File: src/rtl/grahzm_core_if.sv
// grahzm_core_if: program fetch plus valid/ready input and output ports of grahzm_core.
interface grahzm_core_if #(parameter int WIDTH = 8, parameter int PC_WIDTH = 8);
   logic [PC_WIDTH-1:0] prog_addr;
   logic [7:0] prog_data;
   logic [WIDTH-1:0] in_data;
   logic in_valid;
   logic in_ready;
   logic [WIDTH-1:0] out_data;
   logic out_valid;
   logic out_ready;
   logic stall;
   modport master (output prog_addr, in_ready, out_data, out_valid, stall,
                   input prog_data, in_data, in_valid, out_ready);
   modport slave (input prog_addr, in_ready, out_data, out_valid, stall,
                  output prog_data, in_data, in_valid, out_ready);
endinterface

File: src/rtl/grahzm_core.sv
// grahzm_core: single-issue register CPU with six registers, word RAM and handshaked I/O ports.
module grahzm_core #(
   parameter int WIDTH = 8,
   parameter int RAM_DEPTH = 256,
   parameter int PC_WIDTH = 8
) (
   input logic clk,
   input logic rst,
   grahzm_core_if.master bus
);
   localparam int AW = RAM_DEPTH > 1 ? $clog2(RAM_DEPTH) : 1;
   logic [PC_WIDTH-1:0] pc_q, pc_d;
   logic [WIDTH-1:0] r_q [6];
   logic [WIDTH-1:0] r_d [6];
   logic [WIDTH-1:0] out_data_q, out_data_d;
   logic out_valid_q, out_valid_d;
   logic [WIDTH-1:0] ram [RAM_DEPTH];
   logic [1:0] cls;
   logic [2:0] src, dst, op;
   logic is_copy, need_in, need_out, blocked, go, ram_we, zero, neg, base, taken;
   logic [WIDTH-1:0] src_val, alu;
   logic [AW-1:0] ram_addr;
   assign cls = bus.prog_data[7:6];
   assign src = bus.prog_data[5:3];
   assign dst = bus.prog_data[2:0];
   assign op = bus.prog_data[2:0];
   assign ram_addr = r_q[4][AW-1:0];
   always_comb begin
      is_copy = cls == 2'b10;
      need_in = is_copy && src == 3'd7;
      need_out = is_copy && dst == 3'd7;
      blocked = (need_in && !bus.in_valid) || (need_out && out_valid_q && !bus.out_ready);
      go = !rst && !blocked;
      ram_we = go && is_copy && dst == 3'd6;
      src_val = src == 3'd7 ? bus.in_data : src == 3'd6 ? ram[ram_addr] : r_q[src];
   end
   always_comb begin
      alu = '0;
      case (op)
         3'd0: alu = r_q[1] | r_q[2];
         3'd1: alu = ~(r_q[1] & r_q[2]);
         3'd2: alu = ~(r_q[1] | r_q[2]);
         3'd3: alu = r_q[1] & r_q[2];
         3'd4: alu = r_q[1] + r_q[2];
         3'd5: alu = r_q[1] - r_q[2];
         3'd6: alu = r_q[1] ^ r_q[2];
         default: alu = r_q[1] << 1;
      endcase
   end
   // codes 4..7 are the complements of codes 0..3
   always_comb begin
      zero = r_q[3] == '0;
      neg = r_q[3][WIDTH-1];
      base = op[1:0] == 2'd0 ? 1'b0 : op[1:0] == 2'd1 ? zero : op[1:0] == 2'd2 ? neg : zero | neg;
      taken = base ^ op[2];
   end
   always_comb begin
      pc_d = pc_q;
      r_d = r_q;
      out_data_d = out_data_q;
      out_valid_d = out_valid_q && !bus.out_ready;
      if (go) begin
         pc_d = (cls == 2'b11 && taken) ? PC_WIDTH'(r_q[0]) : pc_q + 1'b1;
         if (cls == 2'b00) r_d[0] = WIDTH'(bus.prog_data[5:0]);
         if (cls == 2'b01) r_d[3] = alu;
         if (is_copy && dst < 3'd6) r_d[dst] = src_val;
         if (need_out) begin
            out_data_d = src_val;
            out_valid_d = 1'b1;
         end
      end
   end
   assign bus.prog_addr = rst ? '0 : pc_q;
   assign bus.stall = !rst && blocked;
   assign bus.in_ready = !rst && need_in && !blocked;
   assign bus.out_data = out_data_q;
   assign bus.out_valid = out_valid_q;
   always_ff @(posedge clk) begin
      if (rst) begin
         pc_q <= '0;
         r_q <= '{default: '0};
         out_data_q <= '0;
         out_valid_q <= 1'b0;
      end else begin
         pc_q <= pc_d;
         r_q <= r_d;
         out_data_q <= out_data_d;
         out_valid_q <= out_valid_d;
      end
   end
   // RAM is deliberately outside reset so its contents survive rst
   always_ff @(posedge clk) begin
      if (ram_we) ram[ram_addr] <= src_val;
   end
endmodule

File: src/flat_wrapper.sv
// flat-port wrapper written by rule: the top's interface ports become plain ports
module grahzm_core_flat 
#(
   parameter int WIDTH = 8,
   parameter int RAM_DEPTH = 256,
   parameter int PC_WIDTH = 8
)
  (clk, rst, bus_prog_addr, bus_in_ready, bus_out_data, bus_out_valid, bus_stall, bus_prog_data, bus_in_data, bus_in_valid, bus_out_ready);
  grahzm_core_if #(.WIDTH(WIDTH), .PC_WIDTH(PC_WIDTH)) bus_i ();
  input logic clk;
  input logic rst;
  output wire logic [$bits(bus_i.prog_addr)-1:0] bus_prog_addr;
  output wire logic [$bits(bus_i.in_ready)-1:0] bus_in_ready;
  output wire logic [$bits(bus_i.out_data)-1:0] bus_out_data;
  output wire logic [$bits(bus_i.out_valid)-1:0] bus_out_valid;
  output wire logic [$bits(bus_i.stall)-1:0] bus_stall;
  input wire logic [$bits(bus_i.prog_data)-1:0] bus_prog_data;
  input wire logic [$bits(bus_i.in_data)-1:0] bus_in_data;
  input wire logic [$bits(bus_i.in_valid)-1:0] bus_in_valid;
  input wire logic [$bits(bus_i.out_ready)-1:0] bus_out_ready;
  assign bus_prog_addr = bus_i.prog_addr;
  assign bus_in_ready = bus_i.in_ready;
  assign bus_out_data = bus_i.out_data;
  assign bus_out_valid = bus_i.out_valid;
  assign bus_stall = bus_i.stall;
  assign bus_i.prog_data = bus_prog_data;
  assign bus_i.in_data = bus_in_data;
  assign bus_i.in_valid = bus_in_valid;
  assign bus_i.out_ready = bus_out_ready;
  grahzm_core #(.WIDTH(WIDTH), .RAM_DEPTH(RAM_DEPTH), .PC_WIDTH(PC_WIDTH)) u_core (.clk(clk), .rst(rst), .bus(bus_i));
endmodule
File: config.mk
export PLATFORM = ihp-sg13g2
export DESIGN_NAME = grahzm_core_flat
export DESIGN_NICKNAME = d
export VERILOG_FILES = /design/src/rtl/grahzm_core_if.sv /design/src/rtl/grahzm_core.sv /design/src/flat_wrapper.sv
export SDC_FILE = /design/constraint.sdc
export NUM_CORES = 2
export LEC_CHECK = 0
export BUFFER_PORTS_ARGS = -buffer_cell sg13g2_buf_2
export CORE_MARGIN = 30
export CORE_UTILIZATION = 50
export DETAILED_ROUTE_END_ITERATION = 10
export PLACE_DENSITY = 0.68
export SLEW_MARGIN = 20
export SYNTH_ARGS = -nofsm -noshare
export SYNTH_HDL_FRONTEND = slang
export SYNTH_SLANG_ARGS = --single-unit
File: constraint.sdc
create_clock -name clk -period 6.1 [get_ports clk]
set_input_delay 0.61 -clock clk [delete_from_list [all_inputs] [get_ports clk]]
set_output_delay 0.61 -clock clk [all_outputs]
set_load 0.02 [all_outputs]
# Word-level counts from Yosys, hierarchy flattened
# Memory sizes are Yosys's and may differ from the RTL's. A register that Yosys moved wholly into a read port is not among the register bits.
# Cells that the tools add are included.
# totals
mem_count,1
inputBits,20
ram_bits,2048
regBits,65
# classes
n_mux,25
bitwise,9
n_eq_ne,14
n_reduce_logical,26
addsub,3
n_lt_le_gt_ge,4
# mem_list
name,words,width,read_ports,rd_ports_with_merged_regs,wr,line_no,text
u_core.ram,256,8,1,1,1,grahzm_core.sv:17,logic [WIDTH-1:0] ram [RAM_DEPTH];
# ops
op,n
$mux 8,13
$pmux 8 s7,1
$bwmux 48,1
$mux 48,1
$bmux 8 s3,1
$demux 8 s3,1
$eq 3x3->1 const B,6
$not 8->8,2
$logic_and 1x1->1,15
$add 8x1->8 const B,1
$add 8x8->8,1
$and 8x8->8,1
$ge 4x4->1 const B,2
$logic_not 8->1,1
$not 3->4,2
$or 8x8->8,1
$sub 8x8->8,1
$xor 8x8->8,1
$mux 1,7
$eq 2x2->1 const B,3
$eq 3x2->1 const B,2
$eq 2x1->1 const B,2
$logic_not 1->1,4
$logic_not 2->1,2
8 further kinds,9

# Depth between registers and ports, before layout
# logic_depth
ltp_word,11
mapped_depth,16

# Least setup slack after synthesis
# No wires, ideal clock.
# synth_path
path_kind,in2reg
startpoint,input port bus_prog_data[2]
endpoint,memory u_core.ram[167][6]
cell_stages,15
slack_ns,3.972
arrival_time_ns,2.006
required_ns,5.978
n_path_buf,8
path_cell_list,buf_8 and3_2 buf_4 a22oi_1 buf_4 nand4_1 buf_4 nor3_2 nand2_2 buf_4 buf_8 nor2_2 buf_8 buf_8 mux2_1
# synth_via
elab_chain_cells,11
word_cells_on_any_way,12
# synth_rtl
element,line_no,text
start: declaration,flat_wrapper.sv:17,input wire logic [$bits(bus_i.prog_data)-1:0] bus_prog_data;
$eq 3x3->1,grahzm_core.sv:31,need_out = is_copy && dst == 3'd7;
$logic_and 1x1->1,grahzm_core.sv:31,
$logic_and 1x1->1 (2 in a row),grahzm_core.sv:32,blocked = (need_in && !bus.in_valid) || (need_out && out_valid_q && !bus.out_ready);
$logic_or 1x1->1,grahzm_core.sv:32,
$logic_not 1->1,grahzm_core.sv:33,go = !rst && !blocked;
$logic_and 1x1->1,grahzm_core.sv:33,
$logic_and 1x1->1,grahzm_core.sv:34,ram_we = go && is_copy && dst == 3'd6;
$logic_and 1x1->1 *,grahzm_core.sv:34,
$mux 1 *,grahzm_core.sv:93,if (ram_we) ram[ram_addr] <= src_val;
$mux 1 (implied by the code) *,grahzm_core.sv:93,
end: declaration,grahzm_core.sv:17,
# Mark *: on every way between the ends. The rest lies on a longest branch, timed or not.

==> flow_summary.ini <==
[placement]
place_area_mm2 = 0.1996
io_buffers = 38
dpl.hpwl_um = 346100
gp_congestion = 0.5687

[grt]
grt_max_degree = 17
grt_overflow = 0
antenna_found_initial = 3
grt_usage = 0.1184
grt_pass1_wl_um = 643200
grt_pass1_vias = 77260

[layout]
fin_area_mm2 = 0.2167
seqCellArea_mm2 = 0.1039
fin_nets = 11910
final_layout_size_suffix_gt1_frac = 0.07162
final_util = 0.5485
area_growth_pct = 9.196
n_fill_cell = 20270
multiInputGateArea_mm2 = 0.07175

[power_and_ir_drop]
switching_share = 0.1529
power_density_mw_per_mm2 = 153.1
internal-power_uw = 28110
leakage_uw = 12.49
seqPwrFrac = 0.569
combPwrFrac = 0.024
vdd_drop_max_mv = 4.390
p_switching_uw = 5074
clkPwrFrac = 0.406

[clock_tree]
clock_latency_ps = 480
hold_buffers = 0
cts_resized = 0
htree_levels = 6
cts_buffers = 347
clkSinkCount = 2121
cts-root-buf = buf_16
cts_tree = done
clk_pin_slew_ps = 20
cts_buffer_depth = 4
cts_setup_buffers = 0

[synthesis]
syn_area_mm2 = 0.1985
syn_inst = 9415
ys_warn_count = 1
synth_compound_area_frac = 0.1142
yosys.area_share.simple = 0.1186
avgSynthCellArea_um2 = 21.08
synthTopCellsByArea = dfrbpq_1 52%, mux4_1 11%, nor2_1 6.1%
ys_seq_area_frac = 0.5235
yosys.area.top_type = dfrbpq_1
synth_comb_area_leader = multiplexers
synthDistinctLibCells = 41
yosys-mux-area-fraction = 0.1276
synthXorXnorAreaFrac = 0.001024
ys_seq_elements = 2121
netlist.area_leader.share = 0.5235

[sta]
period_share = 0.7840
rsz0062_at_grt = false
drv_slew = 0
slew_headroom = 0.3226
drv_fanout = 3
setup_viol = 0
tightest_slew_ps = 1699
timing.final.crit_period_ps = 4782
finalHoldViolCount = 0
tns_ps = 0
fmax_ghz = 0.2091
clock_skew_ps = 27.75

[floorplan]
die_area_mm2 = 0.4762
io_pins = 39
rows = 166
fp.dieW_um = 690.1
die_y_um = 690.1
start_util = 0.5023
core_mm2 = 0.3952
taps = 0

[critical_path]
start_kind = register
path_class = reg -> reg
r2r_slack_ps = 1320
crit_fanout = 8
cp-end-kind = register
crit_required_ps = 6420
cp.arrival_ps = 5100

[routing]
drt_iter0_drc = 5641
wirelength_um = 450400
avgViaCountPerCell = 6.557
route.vias.total = 78210
drc_errors = 0
wl_per_cell_um = 37.76
ant_nets = 0
drt_pre_antenna_iters = 5

[job]
maxCapViolCount = 0

[status]
status = complete, but fails checks
violations = max-fanout violations

[worst_hold_path]
min_path_type = reg -> reg
==> final timing paths <==
kind                             end          startpoint  depth (start not counted)
setup / recovery  u_core.ram[228][4]            register                         17
hold / removal    u_core.ram[254][3]  u_core.ram[254][3]                          2
setup reg to reg  u_core.ram[228][4]            register                         17
hold reg to reg   u_core.ram[254][3]  u_core.ram[254][3]                          2
==> cells in the final DEF (no fill, tap or decap), drive strengths merged, types with 7 or more instances in the layout <==
cell and instances:
nor4 26, and3 13, mux2 241, o21ai 742, a21o 12, nand2b 50, or3 9, or2 19
nand4 21, nand3 48, and4 8, xor2 9, or4 7, nor2 1800, tiehi 2121, nor2b 49
nor3 48, a22oi 135, buf 1499, nand2 893, a21oi 1377, and2 47, a221oi 30, dfrbpq 2121
mux4 550, inv 40
==> kinds of logic (layout without fill, tap and decap cells) <==
kind of cell / count (synthesis) / after routing
other: 1 / 2125
AND/OR/NAND/NOR: 3042 / 3042
buffers and inverters: 1150 / 1539
multiplexers: 791 / 791
AO/OA/AOI/OAI: 2296 / 2296
flip-flops: 2121 / 2121
XOR/XNOR: 14 / 14
==> sequential cells by signal, indices dropped and copies added (netlist names), named ones only <==
register              count
u_core.bus.out_data       8
u_core.bus.out_valid      1
u_core.neg                1
u_core.pc_q               8
u_core.r_q               39
u_core.ram             2048
u_core.ram_addr           8
==> power by group through the flow <==
stage | clock, uW | sequential, uW | combinational (uW)
6_report | 13500 | 18900 | 810
5_1_grt | 14000 | 18900 | 879
4_1_cts | 13500 | 18900 | 769
3_5_place_dp | 0 | 19000 | 766
3_3_place_gp | 0 | 19000 | 758
2_1_floorplan | 0 | 19000 | 797
==> cell type report <==
type,count,share of cell area
diodes,4,0.0001005
clock buffers,378,0.07911
clock inverters,1,0.00002511
inverters,39,0.001046
multi-input cells,6143,0.3311
flip-flops and latches,2121,0.4794
tie cells,2121,0.07102
repair buffers,1121,0.03826
==> synth_stat cells <==
cell      instances
nor2_1         1675
a21oi_1        1120
nor2b_2           4
nand2_1         882
inv_1            35
o21ai_1         742
dfrbpq_1       2121
a21o_1           12
or2_1            19
buf_8           395
and3_1           10
nand2_2          11
nand3b_1          4
nor2b_1          45
nand3_1          48
xor2_1            9
and3_2            3
nor4_1           23
a221oi_1         30
nor3_2            4
buf_16          156
a21oi_2         257
inv_4             2
inv_2             2
or4_1             7
nor4_2            3
tiehi             1
xnor2_1           5
mux2_1          241
buf_2           184
and4_1            8
or3_1             9
nor3_1           44
mux4_1          550
buf_4           249
buf_1           127
and2_1           47
nor2_2          125
a22oi_1         135
nand2b_1         50
nand4_1          21
==> metrics by stage <==
step	instances	power (uW)	hold WS, ps	setup WS (ps)
4_1_cts	11920	33120	123.1	1290
5_1_grt	11930	33720	149.6	1032
3_3_place_gp	11550	19800	269.9	1353
6_report	11930	33190	280.4	1318
3_5_place_dp	11550	19810	275.1	1320
2_1_floorplan	11540	19830	262.0	3972
==> layer usage <==
metal	up-vias	GRT usage	share of wire	routed length [um]
Metal1	37610	-	-	-
Metal2	37430	0.2769	0.49	218700
Metal3	2936	0.1888	0.44	197000
Metal4	226	0.01149	0.063	28440
Metal5	-	0.004768	0.014	6194
==> critical path: stages (launching register included) <==
cell and delay, ps:
dfrbpq_1 310, buf_2 250, buf_1 270, buf_2 290
buf_1 360, buf_1 430, mux4_1 430, a22oi_1 120
and3_1 140, a221oi_1 140, nor2b_1 190, nor4_2 100
nor2_1 450, buf_1 300, buf_1 260, buf_1 240
buf_1 220, a21oi_1 110
Note: power is estimated with default switching activity, not from simulation.
